--- config.mk ---
export PLATFORM = ihp-sg13g2
export DESIGN_NAME = mac_accumulator
export DESIGN_NICKNAME = d
export VERILOG_FILES = /design/src/rtl/mac_accumulator.sv
export SDC_FILE = /design/constraint.sdc
export NUM_CORES = 1
export LEC_CHECK = 0
export BUFFER_PORTS_ARGS = -buffer_cell sg13g2_buf_2
export CAP_MARGIN = 20
export CORE_AREA = 20 20 83 86
export DETAILED_ROUTE_END_ITERATION = 7
export DIE_AREA = 0 0 103 106
export HOLD_SLACK_MARGIN = 0.12
export PLACE_DENSITY = 0.56
export SETUP_SLACK_MARGIN = 0.2
export SYNTH_ARGS = -nofsm -noshare
export SYNTH_HDL_FRONTEND = slang
export SYNTH_SLANG_ARGS = --single-unit
--- constraint.sdc ---
create_clock -name clk_i -period 2.5 [get_ports clk_i]
set_input_delay 0.25 -clock clk_i [delete_from_list [all_inputs] [get_ports clk_i]]
set_output_delay 0.25 -clock clk_i [all_outputs]
set_load 0.01 [all_outputs]
--- src/rtl/mac_accumulator.sv ---
// mac_accumulator: saturating sum of N_TERMS 4-bit products per frame,
// with valid/ready handshakes on both the product and the result side.
module mac_accumulator #(
  parameter int ACC_W   = 8,
  parameter int N_TERMS = 4
) (
  input  logic             clk_i,
  input  logic             rst_ni,
  input  logic             clr_i,
  input  logic             in_valid_i,
  input  logic [3:0]       p_i,
  output logic             in_ready_o,
  output logic [ACC_W-1:0] acc_o,
  output logic             out_valid_o,
  input  logic             out_ready_i,
  output logic             ovf_o
);

  localparam int CNT_W = $clog2(N_TERMS + 1);
  localparam logic [CNT_W-1:0] LAST = CNT_W'(N_TERMS - 1);

  typedef enum logic {
    ACCUM = 1'b0,
    DONE  = 1'b1
  } state_e;

  state_e           state_q, state_d;
  logic [ACC_W-1:0] acc_q, acc_d;
  logic [CNT_W-1:0] cnt_q, cnt_d;
  logic             ovf_q, ovf_d;

  logic             in_ready;
  logic             accept;
  logic             last;
  logic             ovr;
  logic [ACC_W:0]   sum;

  // State register
  always_ff @(posedge clk_i or negedge rst_ni) begin
    if (!rst_ni) begin
      state_q <= ACCUM;
    end else begin
      state_q <= state_d;
    end
  end

  // Next state: abort wins, then result handshake, then final accept
  always_comb begin
    state_d = state_q;
    if (clr_i) begin
      state_d = ACCUM;
    end else begin
      unique case (state_q)
        ACCUM: if (accept && last) state_d = DONE;
        DONE:  if (out_ready_i)    state_d = ACCUM;
        default: state_d = ACCUM;
      endcase
    end
  end

  // Outputs: everything but in_ready comes straight from registers
  always_comb begin
    in_ready    = (state_q == ACCUM) & ~clr_i;
    in_ready_o  = in_ready;
    out_valid_o = (state_q == DONE);
    acc_o       = acc_q;
    ovf_o       = ovf_q;
  end

  // Datapath next values: saturating add and term counting
  always_comb begin
    accept = in_valid_i & in_ready;
    last   = (cnt_q == LAST);
    sum    = {1'b0, acc_q} + (ACC_W + 1)'(p_i);
    ovr    = sum[ACC_W];
    acc_d  = acc_q;
    cnt_d  = cnt_q;
    ovf_d  = ovf_q;
    if (clr_i) begin
      acc_d = '0;
      cnt_d = '0;
      ovf_d = 1'b0;
    end else if (state_q == DONE && out_ready_i) begin
      acc_d = '0;
      ovf_d = 1'b0;
    end else if (accept) begin
      acc_d = ovr ? '1 : sum[ACC_W-1:0];
      ovf_d = ovf_q | ovr;
      cnt_d = last ? '0 : cnt_q + CNT_W'(1);
    end
  end

  // Datapath registers
  always_ff @(posedge clk_i or negedge rst_ni) begin
    if (!rst_ni) begin
      acc_q <= '0;
      cnt_q <= '0;
      ovf_q <= 1'b0;
    end else begin
      acc_q <= acc_d;
      cnt_q <= cnt_d;
      ovf_q <= ovf_d;
    end
  end

endmodule

# After elaboration in Yosys (flattened, before gate mapping)
# Index checks and enable logic that the tools add are counted.
# W data, S select, Z words.
[op_classes] n_addsub=2 n_mul=0 div_mod_pow=0 n_lt_le_gt_ge=0 eq_ne=2 shifts=0 muxes=15 bitwise_logic=5 n_reduce_logical=5
[op_table] cell="$mux W8" n=4
[op_table] cell="$mux W3" n=4
[op_table] cell="$add A8 B4 Y9" n=1
[op_table] cell="$mux W1" n=6
[op_table] cell="$add A3 B1 Y3 const B" n=1
[op_table] cell="$eq A3 B2 Y1 const B" n=1
[op_table] cell="$reduce_bool A3 Y1" n=1
[op_table] cell="$and A1 B1 Y1" n=2
[op_table] cell="$logic_and A1 B1 Y1" n=2
[op_table] cell="$ne A2 B2 Y1 const B" n=1
[op_table] cell="$not A1 Y1" n=2
[op_table] cell="$pmux W1 S2" n=1
[op_table] cell="$reduce_and A2 Y1" n=1
[op_table] cell="$reduce_bool A2 Y1" n=1
[op_table] cell="$or A1 B1 Y1" n=1
[totals] regBits=13 latch_bits=0 ramBits=0 romBits=0 in_bits=9 out_inout_bits=11 word_cells=33 mem_count=0

# Longest topological paths before layout
# Gate-level depths: netlist of the first run.
[logic_depth] ltp_word=7 ltp_mapped=6 ltp_nobuf=5

# Worst setup path after synthesis of the first run
# No wires, ideal clock.
[synth_path] kind="flip-flop to flip-flop" from="register acc_q[0] (netlist: acc_o[0])" to="register acc_q[0] (netlist: acc_o[0])" setup_time_ns=0.139 arrival_time_ns=0.971 required_time_ns=2.361 slack_ns=1.391 path_stages_with_launch=6 path_buffers=0 period_less_slack_ns=1.109 cell_sequence="dfrbpq_1 and2_2 a221oi_1 a221oi_1 nand2_2 a221oi_1"
[synth_via] elab_chain_cells=5
[synth_rtl] item="start, declared" line="28" rtl="logic [ACC_W-1:0] acc_q, acc_d;"
[synth_rtl] item="start signal, assigned" line="96" rtl="acc_q <= '0;"
[synth_rtl] item="start signal, assigned" line="100" rtl="acc_q <= acc_d;"
[synth_rtl] item="$add A8 B4 Y9" line="74" rtl="sum = {1'b0, acc_q} + (ACC_W + 1)'(p_i);"
[synth_rtl] item="$mux W8" line="87" rtl="acc_d = ovr ? '1 : sum[ACC_W-1:0];"
[synth_rtl] item="$mux W8" line="86" rtl="end else if (accept) begin"
[synth_rtl] item="$mux W8" line="83" rtl="end else if (state_q == DONE && out_ready_i) begin"
[synth_rtl] item="$mux W8" line="79" rtl="if (clr_i) begin"
# Every way passes these cells. The select of a mux whose other input is x is not followed.
# A chain may end at the register's enable or synchronous reset.

# Worst setup path after layout of the first run
[layout_path] from="register acc_q[2] (netlist: acc_o[2])" to="register acc_q[0] (netlist: acc_o[0])"
# Same word-level chain as after synthesis.

==> qor.csv, run 1 <==
stage,metric,value,unit
placement,hpwl dp,2410,µm
synthesis,yosys warns,1,
synthesis,cells after synthesis,98,
clock_network,Skew-Pair Late Insertion Delay,0.17,ns
power,Tot Pwr,406,µW
drt,Antenna Violating Nets Remaining,0,
global_routing,global-route wire length before repair,4710,µm
critical_path,Critical Path Fanout Max,6,
synthesis,synth cell count leaders,"dfrbpq_1 (13), nand2_1 (13), nor2_1 (10)",
sta,max-fanout violation count,0,
drt,detailed-route DRC error count,0,
sta,fin crit period,1.26,ns
clock_network,postcts setup bufs,0,
synthesis,top_reg_cell synth,dfrbpq_1,
power,pwr dens,242,mW/mm²
global_routing,largest net degree at the start of global routing,8,
critical_path,CP required,2.54,ns
floorplanning,# rows,16,
critical_path,CP endpoint,acc_o[0],
power,Peak VDD IR,1.40,mV
clock_network,"Hold-fix buffers, CTS",0,
floorplanning,Die Wd,103,µm
drt,Iteration-0 DRC Markers,46,
critical_path,WP data arrival,1.30,ns
global_routing,initial antenna violation count,0,
synthesis,sequential area share after synthesis,0.435,
cells_and_area,Synth-to-Final Area Change,14.5,%
critical_path,crit end category,flip-flop,
synthesis,most area-hungry cell type in the Yosys netlist,dfrbpq_1,
cells_and_area,ant diodes,0,
drt,DR WL/cell,24.3,µm
clock_network,H-tree levels,1,
sta,Slew Limit Fails,0,
power,Leakage,0.134,µW
critical_path,Reg2Reg Depth,5,
cells_and_area,layout cell share with drive strength beyond 1,0.205,
sta,Hold Fails Final Rpt,0,
job,MaxCap Viol Count,0,
floorplanning,Die Span Y,106,µm
critical_path,Worst Setup SP,acc_o[2],
global_routing,GRT Overall Usage,0.0395,
global_routing,vias in the first global route,747,
floorplanning,I/O Pins,20,
synthesis,Yosys cell types,26,
sta,clk_skew,0.00375,ns
clock_network,worst-case clock buffer depth,2,
clock_network,post-CTS resize count,0,
critical_path,reg-to-reg endpoint,acc_o[0],
sta,Fmax,791,MHz
synthesis,Syn Area/Cell,14.9,µm²
critical_path,reg-to-reg startpoint,acc_o[2],
sta,Final Cycle Share,0.506,
drt,drt pass-1 iters,4,
cells_and_area,Filler cells,250,
sta,worst setup margin,1.24,ns
floorplanning,# Taps,0,
floorplanning,die area,0.0109,mm²
clock_network,CTS sink count,13,
synthesis,Mapped Area,0.00146,mm²
synthesis,synth top area cells,"dfrbpq_1 (43%), nand2_1 (6.4%), a221oi_1 (5.9%)",
critical_path,Critical Path Start Type,flip-flop,
cells_and_area,final non-filler cell area,0.00168,mm²
placement,Setup Slack @ Placement,1.18,ns
sta,Setup TNS,0,ns
placement,Area after DPL,0.00164,mm²
outcome,outcome,"complete, no violations",
sta,Final setup viols,0,
worst_hold_path,Min-Delay Path Class,input pin to flip-flop,
sta,Slew headroom,0.867,
synthesis,Syn Nets,107,
sta,RSZ-0062 raised after global routing,no,
synthesis,synthesized flop and latch total,13,
global_routing,total grt overflow,0,
drt,routed vias,759,
drt,Total Wirelength,2970,µm
clock_network,CTS tree,done,
floorplanning,Core Box Area,0.00377,mm²
placement,placer congestion estimate,0.488,
floorplanning,Initial Utilization,0.388,
drt,Via density,6.22,
clock_network,Worst-path clk slew,0.07,ns
critical_path,CP Class,flip-flop to flip-flop,
sta,final hold slack,0.236,ns
clock_network,Inserted Clock Buffers,3,
cells_and_area,fin nets,132,
placement,IO Port Bufs,19,
critical_path,Worst R2R Setup Slack,1.24,ns
clock_network,CTS root buf,buf_2,
sta,Tightest Pin Transition,0.334,ns
synthesis,top cell type's share of synthesized area,0.435,
[state kept, by name, summed over array words and instances, names as in the netlist]
signal and cells:
acc_o 8, cnt_q 3, out_valid_o 1, ovf_o 1
[final cells by class]
class / instances / area (µm²) / area share
timing repair buffer: 21 / 187 / 0.111
inverter: 5 / 27.2 / 0.0162
clock inverter: 1 / 5.44 / 0.00325
sequential: 13 / 637 / 0.380
clock buffer: 3 / 27.2 / 0.0162
multi-input combinational: 79 / 793 / 0.473
[logic make-up (layout without fill, tap and decap cells)]
group                     count (synthesis)  count (layout)  share of synthesized area
AOI/OAI and AO/OA                        21              21                      0.160
xor gates and xnor gates                  4               4                     0.0397
buffers and inverters                     6              30                     0.0235
DFF                                      13              13                      0.435
muxes                                     1               1                     0.0124
and+or+nand+nor                          53              53                      0.330
[worst min-delay path by stage]
stage	startpoint	cells after the start	endpoint	slack (ns)
final	clr_i	2	cnt_q[0]	0.24
after global routing	clr_i	2	cnt_q[0]	0.23
after CTS	clr_i	2	cnt_q[0]	0.23
after detailed placement	cnt_q[2]	1	out_valid_o	0.26
after global placement	cnt_q[2]	1	out_valid_o	0.26
after floorplan	cnt_q[2]	1	out_valid_o	0.25
[power by group]
part | switching (µW) | total [µW] | internal, µW
Clock | 41.5 | 66.9 | 25.3
Sequential | 5.25 | 293 | 287
Combinational | 26.3 | 46.9 | 20.6
[cell usage in the layout, fill, tap and decap left out]
cell type	synthesis	routed
buf_2	0	22
nand2_1	13	13
dfrbpq_1	13	13
nor2_1	10	10
o21ai_1	7	7
inv_1	5	6
a221oi_1	6	6
nand3_1	5	5
and2_1	4	4
xor2_1	4	4
a21oi_1	4	4
nand2b_1	3	3
and4_1	3	3
nand3b_1	2	2
nor3_1	2	2
nor4_1	2	2
a21o_1	2	2
nor2b_1	2	2
a22oi_1	2	2
or2_1	2	2
buf_1	1	2
and2_2	1	1
nand2b_2	1	1
nand2_2	1	1
or4_1	1	1
nand4_1	1	1
mux2_1	1	1
[critical path: stages, from the launching register on]
cell and delay (ns):
dfrbpq_1 0.23, buf_1 0.14, a221oi_1 0.13, a221oi_1 0.34, nand2_2 0.15, a221oi_1 0.15
[per-layer routing]
| metal | vias to the layer above | wire [µm] | GRT usage |
|---|---|---|---|
| Metal5 | - | 0 | 0 |
| Metal4 | 0 | 19 | 0 |
| Metal3 | 9 | 1290 | 0.0619 |
| Metal2 | 342 | 1660 | 0.102 |
| Metal1 | 408 | - | - |
[metrics by stage]
| step | cells | utilization |
|---|---|---|
| after global placement | 118 | 0.436 |
| final | 122 | 0.444 |
| after global routing | 122 | 0.444 |
| after detailed placement | 118 | 0.436 |
| after floorplan | 98 | - |
| after CTS | 122 | 0.444 |
Power figures use the tool's default switching activity.
==> inputs of run 2 (changes only) <==
Settings changed: ABC_AREA from default to 1, PLACE_DENSITY 0.56 to 0.5.
Clock period 2.5 ns to 1.26 ns, I/O delays scaled along.
==> qor.csv, run 2 <==
stage,metric,value,unit,change
drt,Iteration-0 DRC Markers,31,,was 46
critical_path,Reg2Reg Depth,10,,was 5
drt,Via density,4.92,,was 6.22
clock_network,Inserted Clock Buffers,3,,unchanged
cells_and_area,max reg flops,8,,unchanged
critical_path,Top delay family on crit path,buffers and inverters,,was compound AO/OA/AOI/OAI gates
placement,Area after DPL,0.00144,mm²,was 0.00164 mm²
placement,hpwl dp,1840,µm,was 2410 µm
critical_path,crit-path max cell delay,0.22,ns,was 0.34 ns
drt,detailed-route DRC error count,0,,unchanged
clock_network,Skew-Pair Late Insertion Delay,0.18,ns,was 0.17 ns
cells_and_area,ant diodes,0,,unchanged
sta,Tightest Pin Transition,0.302,ns,was 0.334 ns
clock_network,CTS sink count,13,,unchanged
critical_path,Critical Path Start Type,flip-flop,,unchanged
floorplanning,Die Wd,103,µm,unchanged
critical_path,slowest CP cell,dfrbpq_2,,was a221oi_1
power,Tot Pwr,934,µW,was 406 µW
placement,placer congestion estimate,0.483,,was 0.488
cells_and_area,final std cells w/o fill,129,,was 122
floorplanning,Die Span Y,106,µm,unchanged
placement,IO Port Bufs,19,,unchanged
cells_and_area,"commonest non-fill, non-tap cell in the layout",buf_2,,unchanged
sta,Final setup viols,0,,unchanged
critical_path,CP required,1.33,ns,was 2.54 ns
worst_hold_path,Min-Delay Path Class,input pin to flip-flop,,unchanged
sta,fin crit period,1.09,ns,was 1.26 ns
sta,Final Cycle Share,0.866,,was 0.506
cells_and_area,fin nets,139,,was 132
sta,Slew Limit Fails,0,,unchanged
floorplanning,Initial Utilization,0.332,,was 0.388
placement,# placed instances,105,,was 118
floorplanning,die area,0.0109,mm²,unchanged
critical_path,crit-path most repeated cell,buf_1,,was a221oi_1
synthesis,most area-hungry cell type in the Yosys netlist,dfrbpq_1,,unchanged
cells_and_area,layout cell share with drive strength beyond 1,0.264,,was 0.205
cells_and_area,multi-input combinational cell area,561,µm²,was 793 µm²
synthesis,top cell type's share of synthesized area,0.509,,was 0.435
clock_network,H-tree levels,1,,unchanged
critical_path,crit end category,flip-flop,,unchanged
critical_path,Worst path depth,10,,was 5
cells_and_area,final non-filler cell area,0.00163,mm²,was 0.00168 mm²
floorplanning,# Taps,0,,unchanged
critical_path,Critical Path Fanout Max,4,,was 6
drt,drt pass-1 iters,4,,unchanged
cells_and_area,sequential cell area,642,µm²,was 637 µm²
worst_hold_path,WHS Path Cells,4,,was 2
critical_path,WP data arrival,1.16,ns,was 1.30 ns
clock_network,CTS tree,done,,unchanged
synthesis,synth top area cells,"dfrbpq_1 (51%), nand2_1 (11%), xor2_1 (4.6%)",,"was dfrbpq_1 (43%), nand2_1 (6.4%), a221oi_1 (5.9%)"
job,MaxCap Viol Count,0,,unchanged
sta,clk_skew,0.00165,ns,was 0.00375 ns
sta,RSZ-0062 raised after global routing,yes,,was no
synthesis,yosys warns,1,,unchanged
synthesis,sequential area share after synthesis,0.509,,was 0.435
synthesis,top_reg_cell synth,dfrbpq_1,,unchanged
outcome,outcome,"complete, no violations",,unchanged
power,Leakage,0.139,µW,was 0.134 µW
synthesis,Mapped Area,0.00125,mm²,was 0.00146 mm²
synthesis,synthesized flop and latch total,13,,unchanged
synthesis,Syn Nets,93,,was 107
floorplanning,Core Box Area,0.00377,mm²,unchanged
global_routing,GRT Overall Usage,0.0325,,was 0.0395
critical_path,crit-path cells,nor2_2 -> o21ai_1 -> buf_1 -> buf_1 -> buf_1 -> buf_1 -> buf_1 -> xor2_1 -> a22oi_1 -> nand2_1,,was buf_1 -> a221oi_1 -> a221oi_1 -> nand2_2 -> a221oi_1
cells_and_area,final core utilization,0.432,,was 0.444
floorplanning,# rows,16,,unchanged
global_routing,vias in the first global route,617,,was 747
synthesis,Yosys cell types,16,,was 26
synthesis,cells after synthesis,84,,was 98
sta,Setup TNS,0,ns,unchanged
synthesis,Syn Area/Cell,14.9,µm²,about the same
critical_path,CP Class,flip-flop to flip-flop,,unchanged
sta,max-fanout violation count,0,,unchanged
sta,Fmax,916,MHz,was 791 MHz
drt,routed vias,635,,was 759
cells_and_area,"commonest cells after routing, fill and taps aside","buf_2 (24), buf_1 (21), nand2_1 (19)",,"was buf_2 (22), nand2_1 (13), dfrbpq_1 (13)"
global_routing,largest net degree at the start of global routing,9,,was 8
sta,Hold Fails Final Rpt,0,,unchanged
clock_network,worst-case clock buffer depth,2,,unchanged
synthesis,top-count cell post-synth,nand2_1,,
synthesis,synth cell count leaders,"nand2_1 (19), dfrbpq_1 (13), inv_1 (9)",,"was dfrbpq_1 (13), nand2_1 (13), nor2_1 (10)"
sta,Slew headroom,0.880,,was 0.867
cells_and_area,Synth-to-Final Area Change,30.1,%,was 14.5%
critical_path,Bufs and invs on worst path,5,,was 1
power,pwr dens,573,mW/mm²,was 242 mW/mm²
floorplanning,I/O Pins,20,,unchanged
clock_network,Worst-path clk slew,0.08,ns,was 0.07 ns
global_routing,total grt overflow,0,,unchanged
cells_and_area,Filler cells,246,,was 250
power,Peak VDD IR,5.70,mV,was 1.40 mV
global_routing,initial antenna violation count,0,,unchanged
drt,Antenna Violating Nets Remaining,0,,unchanged
clock_network,CTS root buf,buf_2,,unchanged
drt,Total Wirelength,2620,µm,was 2970 µm
drt,DR WL/cell,20.3,µm,was 24.3 µm
global_routing,global-route wire length before repair,3800,µm,was 4710 µm
run 2: changes by cell type after synthesis, moves of 3 or more:
| cell | before | now |
|---|---|---|
| and4_1 | 3 | 0 |
| nand2_1 | 13 | 19 |
| inv_1 | 5 | 9 |
| and2_1 | 4 | 0 |
| a221oi_1 | 6 | 0 |
| nor2_1 | 10 | 7 |
run 2: kinds of logic (layout without fill, tap and decap cells):
| kind of cell | count (synthesis) | in the layout | synth area share |
|---|---|---|---|
| flip-flops | 13 | 13 | 0.509 |
| buffers and inverters | 10 | 55 | 0.0464 |
| XOR/XNOR | 4 | 4 | 0.0464 |
| AND/OR/NAND/NOR | 40 | 40 | 0.261 |
| AO/OA/AOI/OAI | 17 | 17 | 0.138 |
run 2: final timing paths:
path | end | slack [ns] | start
max | acc_o[2] | 0.17 | acc_o[1]
min | out_valid_o | 0.15 | out_ready_i
max reg2reg | acc_o[2] | 0.17 | acc_o[1]
min reg2reg | cnt_q[2] | 0.29 | cnt_q[2]
max in group asynchronous | ovf_o | 0.82 | rst_ni
min in group asynchronous | out_valid_o | 0.18 | rst_ni
run 2: worst register-to-register path: stages, from the launching register on:
cell	delay (ns)
dfrbpq_2	0.22
nor2_2	0.04
o21ai_1	0.12
buf_1	0.11
buf_1	0.07
buf_1	0.07
buf_1	0.07
buf_1	0.07
xor2_1	0.10
a22oi_1	0.07
nand2_1	0.05
run 2: metal layers:
layer,global-route usage,wire length [µm],vias to the layer above
Metal1,-,-,375
Metal2,0.0892,1640,258
Metal3,0.0471,981,2
Metal4,0,5,0
Metal5,0,0,-
run 2: power breakdown:
| group | total [µW] | switching, µW | internal, µW |
|---|---|---|---|
| sequential | 621 | 21.0 | 600 |
| combinational | 172 | 89.4 | 83.1 |
| clock | 140 | 89.2 | 50.5 |
run 2: cell type report:
cell class              count  area share
clock inverters             1     0.00334
inverters                   9      0.0312
repair buffers             42       0.210
flip-flops and latches     13       0.394
multi-input cells          61       0.344
clock buffers               3      0.0167
run 2: what timing repair did:
item | CTS | global route
pin swaps | 5 | 5
setup buffers | 4 | 16
gates resized for setup | 3 | 2
hold buffers | 0 | 0
setup endpoints to repair | 11 | 13
run 2: metrics by stage:
step / hold slack, ns / setup slack, ns
floorplan: 0.223 / 0.147
global placement: 0.267 / 0.130
detailed placement: 0.269 / 0.0956
CTS: 0.148 / 0.163
global route: 0.143 / 0.0751
finish: 0.152 / 0.169
==> inputs of run 3 (changes only) <==
Settings changed: ABC_AREA 1 to default, PLACE_DENSITY 0.5 to 0.56.
==> qor.csv, run 3 (synthesized netlist as in run 1, its figures left out) <==
stage,metric,value,unit,change
placement,hpwl dp,2300,µm,was 1840 µm
sta,fin crit period,1.04,ns,was 1.09 ns
drt,drt pass-1 iters,4,,unchanged
placement,placer congestion estimate,0.484,,was 0.483
cells_and_area,max reg flops,8,,unchanged
global_routing,global-route wire length before repair,5080,µm,was 3800 µm
global_routing,initial antenna violation count,0,,unchanged
critical_path,CP required,1.31,ns,was 1.33 ns
outcome,outcome,"complete, no violations",,unchanged
sta,RSZ-0062 raised after global routing,yes,,unchanged
power,Logic pwr share,0.125,,was 0.185
critical_path,crit-path most repeated cell,a221oi_1,,was buf_1
critical_path,CP Class,flip-flop to flip-flop,,unchanged
power,pwr dens,458,mW/mm²,was 573 mW/mm²
power,Switch Pwr,158,µW,was 200 µW
critical_path,Worst R2R Setup Slack,0.22,ns,was 0.17 ns
cells_and_area,ant diodes,0,,unchanged
sta,Slew headroom,0.906,,was 0.880
clock_network,worst-case clock buffer depth,2,,unchanged
floorplanning,I/O Pins,20,,unchanged
drt,Via density,5.93,,was 4.92
placement,Area after DPL,0.00166,mm²,was 0.00144 mm²
cells_and_area,Synth-to-Final Area Change,23.4,%,was 30.1%
global_routing,Metal3 Use GR,0.0648,,was 0.0471
sta,max-fanout violation count,0,,unchanged
drt,detailed-route DRC error count,0,,unchanged
floorplanning,Die Wd,103,µm,unchanged
global_routing,GRT Overall Usage,0.0430,,was 0.0325
critical_path,Top delay family on crit path,compound AO/OA/AOI/OAI gates,,was buffers and inverters
floorplanning,Initial Utilization,0.388,,was 0.332
critical_path,Critical Path Fanout Max,3,,was 4
global_routing,vias in the first global route,805,,was 617
sta,Hold Fails Final Rpt,0,,unchanged
sta,Setup TNS,0,ns,unchanged
clock_network,CTS sink count,13,,unchanged
global_routing,Metal4 Use GR,0,,unchanged
clock_network,CTS tree,done,,unchanged
power,clock power share,0.171,,was 0.150
critical_path,Critical Path Start Type,flip-flop,,unchanged
critical_path,crit-path max cell delay,0.21,ns,was 0.22 ns
critical_path,crit end category,flip-flop,,unchanged
cells_and_area,Filler cells,224,,was 246
sta,clk_skew,0.000592,ns,was 0.00165 ns
cells_and_area,fin nets,145,,was 139
floorplanning,Core Box Area,0.00377,mm²,unchanged
sta,Slew Limit Fails,0,,unchanged
power,Switching Share,0.191,,was 0.214
sta,Final Cycle Share,0.829,,was 0.866
power,Leakage,0.131,µW,was 0.139 µW
clock_network,Skew-Pair Late Insertion Delay,0.18,ns,about the same
cells_and_area,final core utilization,0.479,,was 0.432
worst_hold_path,Min-Delay Path Class,input pin to flip-flop,,unchanged
drt,Antenna Violating Nets Remaining,0,,unchanged
job,MaxCap Viol Count,0,,unchanged
clock_network,H-tree levels,1,,unchanged
power,Peak VDD IR,5.05,mV,was 5.70 mV
sta,Final setup viols,0,,unchanged
critical_path,crit-path cells,and2_2 -> a221oi_1 -> a221oi_1 -> buf_2 -> nand2_2 -> a221oi_1,,was nor2_2 -> o21ai_1 -> buf_1 -> buf_1 -> buf_1 -> buf_1 -> buf_1 -> xor2_1 -> a22oi_1 -> nand2_1
cells_and_area,"commonest non-fill, non-tap cell in the layout",buf_2,,unchanged
drt,DR WL/cell,23.5,µm,was 20.3 µm
drt,Iteration-0 DRC Markers,65,,was 31
power,sequential share of power,0.704,,was 0.665
cells_and_area,final non-filler cell area,0.00181,mm²,was 0.00163 mm²
floorplanning,# Taps,0,,unchanged
cells_and_area,"commonest cells after routing, fill and taps aside","buf_2 (23), buf_1 (13), nand2_1 (12)",,"was buf_2 (24), buf_1 (21), nand2_1 (19)"
cells_and_area,layout cell share with drive strength beyond 1,0.252,,was 0.264
global_routing,global-route track usage on Metal2,0.114,,was 0.0892
clock_network,Worst-path clk slew,0.08,ns,about the same
floorplanning,die area,0.0109,mm²,unchanged
floorplanning,Die Span Y,106,µm,unchanged
global_routing,total grt overflow,0,,unchanged
clock_network,CTS root buf,buf_2,,unchanged
global_routing,gr busiest metal,Metal2,,unchanged
power,Tot Pwr,827,µW,was 934 µW
critical_path,WP data arrival,1.09,ns,was 1.16 ns
clock_network,Inserted Clock Buffers,3,,unchanged
drt,Total Wirelength,3170,µm,was 2620 µm
sta,Tightest Pin Transition,0.235,ns,was 0.302 ns
power,Internal,669,µW,was 734 µW
sta,Fmax,957,MHz,was 916 MHz
placement,IO Port Bufs,19,,unchanged
drt,routed vias,801,,was 635
critical_path,slowest CP cell,dfrbpq_2,,unchanged
global_routing,largest net degree at the start of global routing,8,,was 9
floorplanning,# rows,16,,unchanged
critical_path,Bufs and invs on worst path,1,,was 5
## run 3: cell count changes in the layout (fill, tap and decap cells not counted), sizes merged, moves of 3 or more
cell	before	now
a21oi	8	4
a221oi	0	6
and2	0	5
and4	0	3
buf	45	36
inv	10	6
nand2	22	14
nand2b	1	4
nor2	7	10
## run 3: cell type report
type,count,area [µm²],area share
Multi-Input combinational cell,79,811,0.449
Timing Repair Buffer,34,292,0.162
Clock inverter,1,5.44,0.00301
Sequential cell,13,644,0.356
Clock buffer,3,27.2,0.0151
Inverter,5,27.2,0.0151
## run 3: path summary, 6_finish.rpt
check,from,to,depth (start not counted)
worst max register to register,acc_o[0],acc_o[0],6
worst min register to register,cnt_q[2],out_valid_o,1
worst min-delay path,out_ready_i,out_valid_o,4
worst max-delay path,acc_o[0],acc_o[0],6
max in group asynchronous,rst_ni,acc_o[4],2
min in group asynchronous,rst_ni,acc_o[2],1
## run 3: power by group through the flow
stage	clock, µW	combinational, µW	sequential (µW)
after floorplan	0	50.0	595
after global placement	0	93.5	595
after detailed placement	0	92.4	596
after CTS	149	100	580
after global routing	160	117	583
final	142	103	582
## run 3: repair_timing
action | CTS | global route
setup buffers | 6 | 5
hold endpoints to repair | 2 | 0
setup endpoints to repair | 5 | 7
hold buffers | 1 | 0
pin swaps | 2 | 9
resized for setup | 0 | 5
## run 3: through the flow
step | std cells | hold slack [ns] | worst slack (ns)
after floorplan | 98 | 0.182 | 0.198
after global routing | 135 | 0.166 | 0.134
after CTS | 130 | 0.144 | 0.208
after detailed placement | 119 | 0.262 | 0.152
after global placement | 119 | 0.262 | 0.173
final | 135 | 0.161 | 0.215
## run 3: metal layers
layer	part of all wire	wire [µm]
Metal4	0.011	34
Metal2	0.58	1850
Metal3	0.41	1290
Metal5	0	0
## run 3: worst min-delay path: cells and delay by family
kind,cells,cell delay (ns)
buffers and inverters,2,0.11
AOI/OAI and AO/OA,1,0.04
and+or+nand+nor,1,0.05
